**src/rtl/counter_timer_pkg.sv**
```systemverilog
// Shared types, defaults and helpers for the counter/timer arbiter.
package counter_timer_pkg;

    localparam int DEF_NREQ   = 4;
    localparam int DEF_CW     = 8;
    // Flattened length bus width seen by the slice helper (8 requesters x 32 bits max).
    localparam int LEN_FLAT_W = 256;

    typedef enum logic [1:0] {
        ST_IDLE = 2'd0,
        ST_RUN  = 2'd1,
        ST_DONE = 2'd2
    } state_e;

    // Extract requester idx's cw-bit length from the flattened length bus.
    function automatic logic [31:0] len_slice(input logic [LEN_FLAT_W-1:0] flat,
                                              input int unsigned idx,
                                              input int unsigned cw);
        logic [LEN_FLAT_W-1:0] sh;
        logic [63:0]           mask;
        sh   = flat >> (idx * cw);
        mask = (64'd1 << cw) - 64'd1;
        return sh[31:0] & mask[31:0];
    endfunction

endpackage

```
**src/rtl/counter_timer_arbiter_rr_arbiter.sv**
```systemverilog
// Combinational round-robin picker: first set request at or above the pointer, wrapping.
module rr_arbiter
    import counter_timer_pkg::*;
#(
    parameter int NREQ = DEF_NREQ,
    parameter int IW   = 2
) (
    input  logic [NREQ-1:0] req_i,
    input  logic [IW-1:0]   ptr_i,
    output logic [NREQ-1:0] pick_oh_o,
    output logic [IW-1:0]   pick_idx_o,
    output logic            pick_vld_o
);

    localparam logic [NREQ-1:0] ONE_OH = {{(NREQ-1){1'b0}}, 1'b1};

    logic [IW-1:0] cand_s;

    // Scan NREQ candidates starting at the pointer and keep the first requesting one.
    always_comb begin
        pick_oh_o  = '0;
        pick_idx_o = '0;
        pick_vld_o = 1'b0;
        cand_s     = '0;
        for (int k = 0; k < NREQ; k++) begin
            cand_s = IW'((int'(ptr_i) + k) % NREQ);
            if (!pick_vld_o && req_i[cand_s]) begin
                pick_vld_o = 1'b1;
                pick_idx_o = cand_s;
            end else begin
                pick_vld_o = pick_vld_o;
            end
        end
        if (pick_vld_o) begin
            pick_oh_o = ONE_OH << pick_idx_o;
        end else begin
            pick_oh_o = '0;
        end
    end

endmodule

```
**src/rtl/counter_timer_arbiter.sv**
```systemverilog
// Shares one external up_counter between NREQ requesters, granting timed intervals round-robin.
module counter_timer_arbiter
    import counter_timer_pkg::*;
#(
    parameter int NREQ = DEF_NREQ,
    parameter int CW   = DEF_CW
) (
    input  logic               clk,
    input  logic               rst,
    input  logic [NREQ-1:0]    req,
    input  logic [NREQ*CW-1:0] len,
    output logic [NREQ-1:0]    gnt,
    output logic [NREQ-1:0]    done,
    output logic               busy,
    output logic               cnt_en,
    output logic               cnt_rst,
    input  logic [CW-1:0]      cnt_val
);

    localparam int            IW      = (NREQ > 1) ? $clog2(NREQ) : 1;
    localparam logic [IW-1:0] IDX_ONE = IW'(1);
    localparam logic [IW-1:0] IDX_MAX = IW'(NREQ - 1);

    state_e            state_q, state_d;
    logic [IW-1:0]     idx_q, idx_d;
    logic [IW-1:0]     ptr_q, ptr_d;
    logic [CW-1:0]     len_lat_q, len_lat_d;
    logic [NREQ-1:0]   gnt_q, gnt_d;
    logic [NREQ-1:0]   done_q, done_d;

    logic [NREQ-1:0]   pick_oh_s;
    logic [IW-1:0]     pick_idx_s;
    logic              pick_vld_s;
    logic [IW-1:0]     idx_next_s;
    logic [LEN_FLAT_W-1:0] len_flat_s;

    rr_arbiter #(
        .NREQ (NREQ),
        .IW   (IW)
    ) u_rr (
        .req_i      (req),
        .ptr_i      (ptr_q),
        .pick_oh_o  (pick_oh_s),
        .pick_idx_o (pick_idx_s),
        .pick_vld_o (pick_vld_s)
    );

    assign len_flat_s = LEN_FLAT_W'(len);
    assign idx_next_s = (idx_q == IDX_MAX) ? '0 : (idx_q + IDX_ONE);

    // Counter control and status are decoded only from registered state so they cannot glitch on req.
    assign gnt     = gnt_q;
    assign done    = done_q;
    assign busy    = (state_q != ST_IDLE);
    assign cnt_rst = (state_q != ST_RUN);
    assign cnt_en  = (state_q == ST_RUN) && (cnt_val != len_lat_q);

    // Next-state logic: grant in IDLE, watch for abort or match in RUN, single done cycle in DONE.
    always_comb begin
        state_d   = state_q;
        idx_d     = idx_q;
        ptr_d     = ptr_q;
        len_lat_d = len_lat_q;
        gnt_d     = gnt_q;
        done_d    = '0;
        case (state_q)
            ST_IDLE: begin
                if (pick_vld_s) begin
                    state_d   = ST_RUN;
                    idx_d     = pick_idx_s;
                    len_lat_d = CW'(len_slice(len_flat_s, 32'(pick_idx_s), 32'(CW)));
                    gnt_d     = pick_oh_s;
                end else begin
                    gnt_d     = '0;
                end
            end
            ST_RUN: begin
                // Abort wins over a simultaneous match: the requester has gone away.
                if (!req[idx_q]) begin
                    state_d = ST_IDLE;
                    gnt_d   = '0;
                    ptr_d   = idx_next_s;
                end else if (cnt_val == len_lat_q) begin
                    state_d = ST_DONE;
                    gnt_d   = '0;
                    done_d  = gnt_q;
                end else begin
                    state_d = ST_RUN;
                end
            end
            ST_DONE: begin
                state_d = ST_IDLE;
                gnt_d   = '0;
                ptr_d   = idx_next_s;
            end
            default: begin
                state_d = ST_IDLE;
                gnt_d   = '0;
            end
        endcase
    end

    // State and latch registers with asynchronous reset to an idle, cleared-counter condition.
    always_ff @(posedge clk or posedge rst) begin
        if (rst) begin
            state_q   <= ST_IDLE;
            idx_q     <= '0;
            ptr_q     <= '0;
            len_lat_q <= '0;
            gnt_q     <= '0;
            done_q    <= '0;
        end else begin
            state_q   <= state_d;
            idx_q     <= idx_d;
            ptr_q     <= ptr_d;
            len_lat_q <= len_lat_d;
            gnt_q     <= gnt_d;
            done_q    <= done_d;
        end
    end

endmodule

```
**config.mk**
```make
export PLATFORM = asap7
export DESIGN_NAME = counter_timer_arbiter
export DESIGN_NICKNAME = d
export VERILOG_FILES = /design/src/rtl/counter_timer_pkg.sv /design/src/rtl/counter_timer_arbiter_rr_arbiter.sv /design/src/rtl/counter_timer_arbiter.sv
export SDC_FILE = /design/constraint.sdc
export NUM_CORES = 1
export LEC_CHECK = 0
export ABC_AREA = 1
export BUFFER_PORTS_ARGS = -buffer_cell BUFx4_ASAP7_75t_R
export CAP_MARGIN = 20
export CORE_ASPECT_RATIO = 0.5
export CORE_MARGIN = 3
export CORE_UTILIZATION = 25
export CORNER = BC
export CTS_CLUSTER_SIZE = 10
export DETAILED_ROUTE_END_ITERATION = 10
export SYNTH_ARGS = -nofsm -noshare
export SYNTH_HDL_FRONTEND = slang
export SYNTH_SLANG_ARGS = --single-unit
```
**constraint.sdc**
```tcl
# times in ps, capacitances in fF
create_clock -name clk -period 240 [get_ports clk]
set_clock_uncertainty 10 [all_clocks]
set_input_delay 48 -clock clk [delete_from_list [all_inputs] [get_ports clk]]
set_output_delay 48 -clock clk [all_outputs]
set_load 5 [all_outputs]
```
==> impl_metrics.py, run 1 <==
metrics = {
    "synth": {
        "synthCells": 227,
        "synth_fa_ha_area_frac": 0,
        "yosys_register_bits": 22,
        "synth-xor-area-share": 0.0587,
        "synth_ff_type": "DFFASRHQNx1",
        "avgSynthCellArea_um2": 0.133,
        "synth-compound-area-share": 0.276,
        "yosysSeqAreaShare": 0.275,
        "async_flop_share": 1.00,
        "synth.distinct_cells": 30,
        "synthSimpleGateAreaFrac": 0.307,
        "yosysWarnings": 1,
        "synth_comb_area_leader": "simple AND/OR/NAND/NOR gates",
        "synth.cell_area_um2": 30.3,
    },
    "power_and_ir_drop": {
        "p_per_area_mw_per_mm2": 44900,
        "leakage_uw": 0.0246,
        "total_power_uw": 1870,
        "ir_drop_uv": 10400,
    },
    "clocking": {
        "cts_tree": "built",
        "cts_buffers": 3,
        "clk_latency_ps": 40,
        "cts_htree_levels": 1,
        "cts_max_path_buffers": 2,
        "root_buffer": "BUFx4",
        "clk_pin_slew_worst_paths_ps": 19,
        "clock_sinks": 22,
    },
    "setup_path": {
        "endpoint_kind": "flip-flop",
        "critical_path_required_ps": 257,
        "critPathKind": "flip-flop to flip-flop",
        "slowest_stage": "DFFASRHQNx1",
        "path_cells": "BUFx3 -> XOR2x1 -> OAI21x1 -> NAND2x2 -> NOR2x2 -> OAI21x1 -> BUFx3 -> NAND2x1 -> AOI21x1 -> OAI21x1 -> NAND2x2",
        "reg2reg_to": "len_lat_q[4]",
        "cp_common_cell": "OAI21x1",
        "timing.critical_path.from": "ptr_q[0]",
        "r2r_slack_ps": -12,
        "startpoint_type": "flip-flop",
        "endpoint": "len_lat_q[4]",
        "worst_r2r_path_depth": 11,
        "crit_fanout": 5,
        "cpPeakStageDelay_ps": 48,
        "cp.arrival_ps": 269,
        "crit-reg2reg-launch": "ptr_q[0]",
    },
    "routing": {
        "wire_per_inst_um": 2.03,
        "drt-pass1-iter-count": 3,
        "drtAntennaViolNets": 0,
        "drc": 0,
        "drt-initial-drc-count": 26,
        "num_vias": 2303,
        "via_per_inst": 5.94,
        "routed_wirelength_um": 787,
    },
    "finish": {
        "final_cell_mix": "58 x BUFx4, 34 x OAI21x1, 27 x BUFx3",
        "design_area_um2": 41.6,
        "antenna_cells": 0,
        "finalNetCount": 381,
        "fillers": 537,
        "syn_to_final_growth_pct": 37.3,
        "fin_cells": 388,
        "layout.cells.most_common": "BUFx4",
        "fin_util": 0.368,
        "drive_gt1_frac": 0.467,
    },
    "sta": {
        "period_share": 1.05,
        "max_slew.worst_pin.slew_ps": 136,
        "slew_violations": 0,
        "clock.fmax_ghz": 3.97,
        "finalWorstSetupSlack_ps": -12.2,
        "finalHoldViolCount": 0,
        "max_slew_margin": 0.576,
        "rsz0062_at_grt": "true",
        "fin_crit_ps": 252,
        "finalSetupViolations": 14,
    },
    "grt": {
        "track_usage": 0.0326,
        "globalRoute.totalOverflow": 0,
        "grt_pass1_wl_um": 1250,
        "grt_pass1_vias": 2295,
        "grt_start_max_net_pins": 23,
    },
    "die": {
        "initial_core_util": 0.268,
        "dieArea_um2": 297,
        "dieHeight_um": 13.8,
        "io_pins": 57,
        "rows": 27,
        "core_um2": 113,
        "die-width_um": 21.6,
    },
    "run": {
        "maxCapViolCount": 0,
    },
    "placed_design": {
        "dp.cells": 374,
        "portBuffers": 56,
        "dp_slack_ps": -8.84,
        "dp_hpwl_um": 662,
        "placed_area_um2": 39.8,
        "place_congestion": 0.567,
    },
    "worst_hold_path": {
        "hold_path.class": "input pin to flip-flop",
    },
    "run_status": {
        "status": "finished, violations left",
        "violations": "negative setup slack",
    },
}
worst min path at each step:
| stage | from | end | slack (ps) | cells after the start |
|---|---|---|---|---|
| after global placement | gnt[3] | done[3] | 38 | 2 |
| after detailed placement | gnt[3] | done[3] | 38 | 2 |
| after global routing | len[30] | len_lat_q[6] | 28 | 5 |
| after floorplan | len_lat_q[6] | len_lat_q[6] | 39 | 2 |
| after CTS | len[14] | len_lat_q[6] | 28 | 5 |
| final | len[31] | len_lat_q[7] | 28 | 5 |
state kept, by name, indices dropped and copies added, names as in the netlist:
name and count:
ptr_q 2, state_q 2, gnt 4, len_lat_q 8, done 4, idx_q 2
cell usage after synthesis, types with 2 or more instances:
| master | instances | share of area |
|---|---|---|
| NOR2x1 | 22 | 0.064 |
| NAND2x2 | 18 | 0.087 |
| AO21x1 | 14 | 0.040 |
| BUFx6f | 2 | 0.0096 |
| AND2x2 | 12 | 0.035 |
| DFFASRHQNx1 | 22 | 0.28 |
| AO32x1 | 4 | 0.015 |
| NOR2x2 | 6 | 0.029 |
| BUFx4f | 2 | 0.0077 |
| INVx1 | 18 | 0.026 |
| NAND2x1 | 20 | 0.058 |
| BUFx2 | 2 | 0.0048 |
| AOI21x1 | 21 | 0.081 |
| XOR2x2 | 9 | 0.048 |
| OAI21x1 | 34 | 0.13 |
| AND4x1 | 2 | 0.0067 |
| BUFx12f | 2 | 0.017 |
| NAND3x1 | 3 | 0.016 |
| INVx2 | 3 | 0.0058 |
metal layers:
| metal | GRT usage | share of wire | routed length (um) |
|---|---|---|---|
| M7 | 0 | 0 | 0 |
| M4 | 0.0198 | 0.11 | 90 |
| M5 | 0.0158 | 0.081 | 64 |
| M3 | 0.0634 | 0.48 | 379 |
| M6 | 0 | 0 | 0 |
| M2 | 0.0605 | 0.32 | 253 |
power breakdown:
part           switching, uW  total (uW)  internal, uW
Clock                   46.4        78.8          32.4
Sequential              37.1         228           191
Combinational            895        1560           668
cell type report:
type | count | area (um2) | area share
sequential | 22 | 8.34 | 0.200
inverter | 22 | 1.09 | 0.0263
clock buffer | 3 | 0.306 | 0.00736
tap | 54 | 1.57 | 0.0378
tie | 22 | 0.962 | 0.0231
clock inverter | 1 | 0.0729 | 0.00175
timing repair buffer | 92 | 9.40 | 0.226
multi-input combinational | 172 | 19.9 | 0.477
timing repair:
item,4_1_cts,5_1_grt
setup buffers,6,1
cloned,3,0
resized for setup,17,0
hold buffers,0,0
pin swaps,15,7
setup endpoints to repair,14,14
per-stage QoR:
| step | TNS [ps] | hold WS [ps] |
|---|---|---|
| 5_1_grt | -190 | 28.3 |
| 2_1_floorplan | -114 | 38.8 |
| 3_3_place_gp | -43.8 | 38.1 |
| 4_1_cts | -76.4 | 27.9 |
| 6_report | -94.6 | 27.6 |
| 3_5_place_dp | -66.8 | 38.0 |
worst max-delay path: cells and delay by family (launching register included):
| kind | cells | cell delay [ps] |
|---|---|---|
| AND/OR/NAND/NOR | 4 | 48 |
| XOR/XNOR | 1 | 27 |
| buffers and inverters | 2 | 44 |
| AO/OA/AOI/OAI | 4 | 58 |
| flip-flops | 1 | 48 |
kinds of logic (layout without fill, tap and decap cells):
group | after synthesis | count (layout)
AOI/OAI and AO/OA | 75 | 75
xor gates and xnor gates | 11 | 11
buffers and inverters | 32 | 118
DFF | 22 | 22
other | 1 | 22
and+or+nand+nor | 86 | 86
(Power assumes the default switching activity.)
==> run 2: changes to the inputs <==
--- a/config.mk
+++ b/config.mk
@@ -10,10 +10,12 @@
 export CAP_MARGIN = 20
 export CORE_ASPECT_RATIO = 0.5
 export CORE_MARGIN = 3
-export CORE_UTILIZATION = 25
+export CORE_UTILIZATION = 45
 export CORNER = BC
 export CTS_CLUSTER_SIZE = 10
 export DETAILED_ROUTE_END_ITERATION = 10
+export PLACE_DENSITY = 0.72
+export SKIP_CTS_REPAIR_TIMING = 1
 export SYNTH_ARGS = -nofsm -noshare
 export SYNTH_HDL_FRONTEND = slang
 export SYNTH_SLANG_ARGS = --single-unit
==> run 2 against run 1 <==
  * The flow still finishes with violations (negative setup slack)
  * Fmax up 1.6%
  * Non-clock buffer count is 2 higher
  * Cell count is 3.4% lower
  * Hold slack gained 1.4 ps
==> impl_metrics.py, run 2 (synthesis gave the netlist of run 1 again) <==
metrics = {
    "clocking": {
        "clk_pin_slew_worst_paths_ps": 17,
        "clock_sinks": 22,
        "cts_buffers": 3,
        "cts_tree": "built",
        "root_buffer": "BUFx4",
        "clk_latency_ps": 39,
        "cts_max_path_buffers": 2,
        "cts_htree_levels": 1,
    },
    "sta": {
        "max_slew_margin": 0.577,
        "slew_violations": 0,
        "rsz0062_at_grt": "true",
        "clock.fmax_ghz": 4.03,
        "finalWorstSetupSlack_ps": -8.29,
        "finalSetupViolations": 11,
        "finalHoldViolCount": 0,
        "fin_crit_ps": 248,
        "period_share": 1.03,
        "max_slew.worst_pin.slew_ps": 135,
    },
    "finish": {
        "fin_cells": 375,
        "layout.cells.most_common": "BUFx4",
        "final_cell_mix": "58 x BUFx4, 34 x OAI21x1, 25 x BUFx3",
        "drive_gt1_frac": 0.475,
        "antenna_cells": 0,
        "largest_register": "len_lat_q",
        "syn_to_final_growth_pct": 37.7,
        "largest_register_ff_count": 8,
        "fillers": 338,
        "finalNetCount": 383,
    },
    "routing": {
        "wire_per_inst_um": 1.95,
        "drt-initial-drc-count": 51,
        "drtAntennaViolNets": 0,
        "wl_m3_um": 331,
        "drt-pass1-iter-count": 2,
        "wl_m4_um": 91,
        "num_vias": 2319,
        "routed_wirelength_um": 731,
        "drc": 0,
        "wl_m2_um": 241,
        "via_per_inst": 6.18,
    },
    "die": {
        "io_pins": 57,
        "initial_core_util": 0.486,
        "dieArea_um2": 208,
        "rows": 20,
        "die-width_um": 17.6,
        "core_um2": 62.4,
        "dieHeight_um": 11.8,
    },
    "setup_path": {
        "reg2reg_to": "len_lat_q[3]",
        "crit_fanout": 8,
        "startpoint_type": "flip-flop",
        "critPathKind": "flip-flop to flip-flop",
        "worst_r2r_path_depth": 12,
        "r2r_slack_ps": -8,
        "cp.arrival_ps": 265,
        "crit-reg2reg-launch": "ptr_q[0]",
        "endpoint_kind": "flip-flop",
        "critical_path_required_ps": 256,
    },
    "grt": {
        "grt_pass1_vias": 2245,
        "grt_start_max_net_pins": 23,
        "grt_pass1_wl_um": 1120,
        "globalRoute.totalOverflow": 0,
        "track_usage": 0.0421,
    },
    "placed_design": {
        "dp_hpwl_um": 618,
        "dp.cells": 362,
        "portBuffers": 56,
        "place_congestion": 0.540,
        "dp_slack_ps": -6.53,
    },
    "worst_hold_path": {
        "hold_end": "len_lat_q[1]",
        "worstHoldStart": "len[25]",
        "whs_path_depth": 5,
        "hold_path.class": "input pin to flip-flop",
    },
    "run_status": {
        "violations": "negative setup slack",
        "status": "finished, violations left",
    },
    "power_and_ir_drop": {
        "leakage_uw": 0.0252,
        "ir_drop_uv": 10300,
        "p_per_area_mw_per_mm2": 45800,
    },
    "run": {
        "maxCapViolCount": 0,
    },
}
==> run 2: cell count changes in the layout (fill, tap and decap cells not counted), sizes merged <==
cell / change
INV: -1
BUF: +2
==> run 2: critical path, stage by stage (launching register included) <==
cell and delay, ps:
DFFASRHQNx1 47, BUFx6f 21, INVx6 10, NOR2x1 15, NOR2x2 14, NOR2x1 13, NOR2x1 13, AND3x1 27
BUFx6f 19, OAI21x1 9, AOI21x1 11, OAI21x1 11, NAND2x2 9
==> run 2: stage by stage <==
step	TNS (ps)	area [um2]	util	power (uW)	hold slack, ps
finish	-62.2	41.7	0.669	1910	29.0
global route	-150	41.7	0.669	1990	28.3
CTS	-88.5	40.0	0.642	1780	29.3
detailed placement	-50.7	39.7	0.637	1710	39.0
global placement	-38.7	39.7	0.637	1700	38.4
floorplan	-114	31.4	-	1470	38.8
==> run 2: layer usage <==
metal	vias up	track usage	part of all wire
M7	-	0	0
M6	0	0	0
M5	0	0.0231	0.092
M4	39	0.0252	0.12
M3	129	0.0788	0.45
M2	1217	0.0805	0.33
M1	934	-	-
==> run 2: layout make-up <==
type	instances	area [um2]	area share
Tap cell	40	1.17	0.0280
Timing Repair Buffer	94	9.87	0.237
Clock buffer	3	0.306	0.00734
Inverter	22	1.12	0.0269
Multi-Input combinational cell	172	20.0	0.478
Sequential cell	22	8.34	0.200
Tie cell	22	0.962	0.0231
==> run 2: power by group <==
part | total, uW | internal (uW) | switching, uW
Sequential | 233 | 192 | 41.3
Combinational | 1610 | 709 | 899
Clock | 69.2 | 30.2 | 39.0
Total | 1910 | 931 | 979
==> run 2: how the worst max path moves through the flow <==
| stage | cells after the start | endpoint | slack [ps] | start |
|---|---|---|---|---|
| floorplan | 13 | len_lat_q[0] | -15 | ptr_q[0] |
| global placement | 11 | len_lat_q[0] | -6 | ptr_q[0] |
| detailed placement | 11 | len_lat_q[7] | -7 | ptr_q[0] |
| CTS | 11 | len_lat_q[7] | -9 | ptr_q[0] |
| global route | 11 | len_lat_q[1] | -15 | ptr_q[0] |
| finish | 12 | len_lat_q[3] | -8 | ptr_q[0] |
==> run 3: changes to the inputs <==
--- a/config.mk
+++ b/config.mk
@@ -5,7 +5,6 @@
 export SDC_FILE = /design/constraint.sdc
 export NUM_CORES = 1
 export LEC_CHECK = 0
-export ABC_AREA = 1
 export BUFFER_PORTS_ARGS = -buffer_cell BUFx4_ASAP7_75t_R
 export CAP_MARGIN = 20
 export CORE_ASPECT_RATIO = 0.5
@@ -14,7 +13,7 @@
 export CORNER = BC
 export CTS_CLUSTER_SIZE = 10
 export DETAILED_ROUTE_END_ITERATION = 10
-export PLACE_DENSITY = 0.72
+export PLACE_DENSITY = 0.74
 export SKIP_CTS_REPAIR_TIMING = 1
 export SYNTH_ARGS = -nofsm -noshare
 export SYNTH_HDL_FRONTEND = slang
==> run 3 against run 2 <==
  * The flow still finishes with violations (negative setup slack)
  * Sequential cell count unchanged
  * Sequential share of layout area up 5.8 points
  * Synthesized cell count down 29%
  * Sequential power up 9.4%
  * Critical path type is now flip-flop to output pin
==> impl_metrics.py, run 3 <==
metrics = {
    "run_status": {
        "violations": "negative setup slack",
        "status": "finished, violations left",
    },
    "finish": {
        "antenna_cells": 0,
        "layout.cells.most_common": "BUFx4",
        "final_cell_mix": "55 x BUFx4, 22 x INVx1, 22 x DFFASRHQNx1, 22 x TIEHIx1, 20 x AO21x1",
        "finalNetCount": 291,
        "design_area_um2": 32.4,
        "largest_register": "len_lat_q",
        "largest_register_ff_count": 8,
        "drive_gt1_frac": 0.502,
        "syn_to_final_growth_pct": 30.2,
    },
    "routing": {
        "wire_per_inst_um": 2.24,
        "drt-pass1-iter-count": 3,
        "drt-initial-drc-count": 37,
        "drc": 0,
        "wl_m4_um": 61,
        "wl_m3_um": 254,
        "drtAntennaViolNets": 0,
        "via_per_inst": 6.90,
        "num_vias": 1924,
        "wl_m2_um": 188,
        "routed_wirelength_um": 626,
    },
    "setup_path": {
        "crit-reg2reg-launch": "len_lat_q[7]",
        "timing.critical_path.from": "len_lat_q[7]",
        "critical_path_required_ps": 182,
        "startpoint_type": "flip-flop",
        "crit_fanout": 5,
        "r2r_slack_ps": 5,
        "endpoint_kind": "output pin",
        "endpoint": "cnt_en",
        "worst_r2r_path_depth": 6,
        "reg2reg_to": "done[0]",
        "critPathKind": "flip-flop to output pin",
        "cp.arrival_ps": 207,
    },
    "synth": {
        "synth.area.top_cells": "DFFASRHQNx1 34%, OA31x2 14%, AO21x1 7.0%",
        "avgSynthCellArea_um2": 0.153,
        "synthSimpleGateAreaFrac": 0.123,
        "synth.cell_area_um2": 24.8,
        "synth.largest_area_cell": "DFFASRHQNx1",
        "yosys_register_bits": 22,
        "synth-compound-area-share": 0.379,
        "synth_comb_area_leader": "compound AO/OA/AOI/OAI gates",
        "synthCells": 162,
        "synth_top_area_frac": 0.336,
        "synth_ff_type": "DFFASRHQNx1",
        "yosysSeqAreaShare": 0.336,
        "synth.distinct_cells": 34,
        "synthTopCellsByCount": "22 x DFFASRHQNx1, 22 x INVx1, 20 x AO21x1",
        "yosysWarnings": 1,
        "async_flop_share": 1.00,
        "synth_fa_ha_area_frac": 0,
        "synth-xor-area-share": 0.0604,
    },
    "sta": {
        "fin_crit_ps": 265,
        "max_slew_margin": 0.576,
        "max_slew.worst_pin.slew_ps": 136,
        "finalSetupViolations": 1,
        "period_share": 1.10,
        "clock.fmax_ghz": 3.78,
        "finalHoldViolCount": 0,
        "rsz0062_at_grt": "true",
        "finalWorstSetupSlack_ps": -24.7,
        "slew_violations": 0,
        "fin_tns_setup_ps": -24.7,
    },
    "clocking": {
        "cts_max_path_buffers": 2,
        "cts_buffers": 3,
        "cts_tree": "built",
        "clock_sinks": 22,
        "root_buffer": "BUFx2",
        "clk_latency_ps": 35,
        "clk_pin_slew_worst_paths_ps": 26,
        "cts_htree_levels": 1,
    },
    "power_and_ir_drop": {
        "ir_drop_uv": 9180,
        "leakage_uw": 0.0163,
        "clockPowerShare": 0.062,
        "seq_power_share": 0.282,
        "switching_share": 0.409,
        "combPwrFrac": 0.655,
        "p_per_area_mw_per_mm2": 28000,
        "internal_power_uw": 535,
        "switching_power_uw": 370,
    },
    "placed_design": {
        "portBuffers": 56,
        "placed_area_um2": 31.7,
        "dp_hpwl_um": 538,
        "place_congestion": 0.509,
    },
    "die": {
        "rows": 18,
        "dieArea_um2": 186,
        "initial_core_util": 0.488,
        "dieHeight_um": 11.3,
        "die-width_um": 16.5,
        "core_um2": 50.9,
        "io_pins": 57,
    },
    "grt": {
        "grt_pass1_vias": 1751,
        "grt_pass1_wl_um": 941,
        "grt_start_max_net_pins": 23,
        "globalRoute.totalOverflow": 0,
        "track_usage": 0.0400,
    },
    "worst_hold_path": {
        "hold_path.class": "flip-flop to flip-flop",
    },
    "run": {
        "maxCapViolCount": 0,
    },
}
run 3: cell types whose count changed in the layout (fill, tap and decap cells not counted), sizes merged, moves of 7 or more:
cell	change
AND2	-10
AO221	+10
AOI21	-20
BUF	-27
NAND2	-33
NOR2	-18
OA211	+13
OA31	+16
OAI21	-33
XNOR2	+7
XOR2	-9
run 3: per-stage QoR:
| step | total power, uW | cells | util | setup WS [ps] | hold slack (ps) |
|---|---|---|---|---|---|
| final | 904 | 279 | 0.635 | -24.7 | 30.5 |
| after global routing | 938 | 279 | 0.635 | -32.1 | 31.2 |
| after CTS | 890 | 275 | 0.627 | -36.0 | 30.7 |
| after floorplan | 741 | 183 | - | 29.3 | 31.8 |
| after global placement | 830 | 272 | 0.623 | -6.43 | 32.1 |
| after detailed placement | 835 | 272 | 0.623 | -6.40 | 32.8 |
run 3: how the worst min path moves through the flow:
stage | from | endpoint | slack [ps] | depth (start not counted)
after floorplan | gnt[0] | done[0] | 32 | 1
final | gnt[2] | done[2] | 31 | 1
after global routing | len[29] | len_lat_q[5] | 31 | 3
after CTS | gnt[2] | done[2] | 31 | 1
after global placement | gnt[1] | done[1] | 32 | 1
after detailed placement | gnt[1] | done[1] | 33 | 1
run 3: power groups by stage:
stage	Combinational [uW]	Clock, uW	Sequential [uW]
2_1_floorplan	484	0	257
3_3_place_gp	570	0	261
5_1_grt	617	61.6	259
3_5_place_dp	573	0	262
6_report	593	56.3	255
4_1_cts	575	57.9	258
run 3: kinds of logic after synthesis:
kind of cell | Yosys count
flops | 22
xor+xnor | 9
compound gates | 68
buf+inv | 33
other cells | 1
simple gates | 29
run 3: final cells by class:
class,instances,area (um2)
clock buffer,3,0.219
inverter,23,1.02
multi-input combinational,106,14.0
tap,36,1.05
fill,265,18.6
tie,22,0.962
sequential,22,8.34
timing repair buffer,67,6.78
run 3: routing by layer:
metal | vias up | track usage | part of all wire
M7 | - | 0 | 0
M6 | 0 | 0 | 0
M4 | 46 | 0.0173 | 0.097
M2 | 1038 | 0.0722 | 0.30
M5 | 0 | 0.0464 | 0.19
M1 | 731 | - | -
M3 | 109 | 0.0651 | 0.41
run 3: worst max-delay path, stage by stage (launching register included):
cell	delay [ps]
DFFASRHQNx1	50
XNOR2x1	18
OR4x1	26
OR5x2	42
AND3x1	19
BUFx6f	15
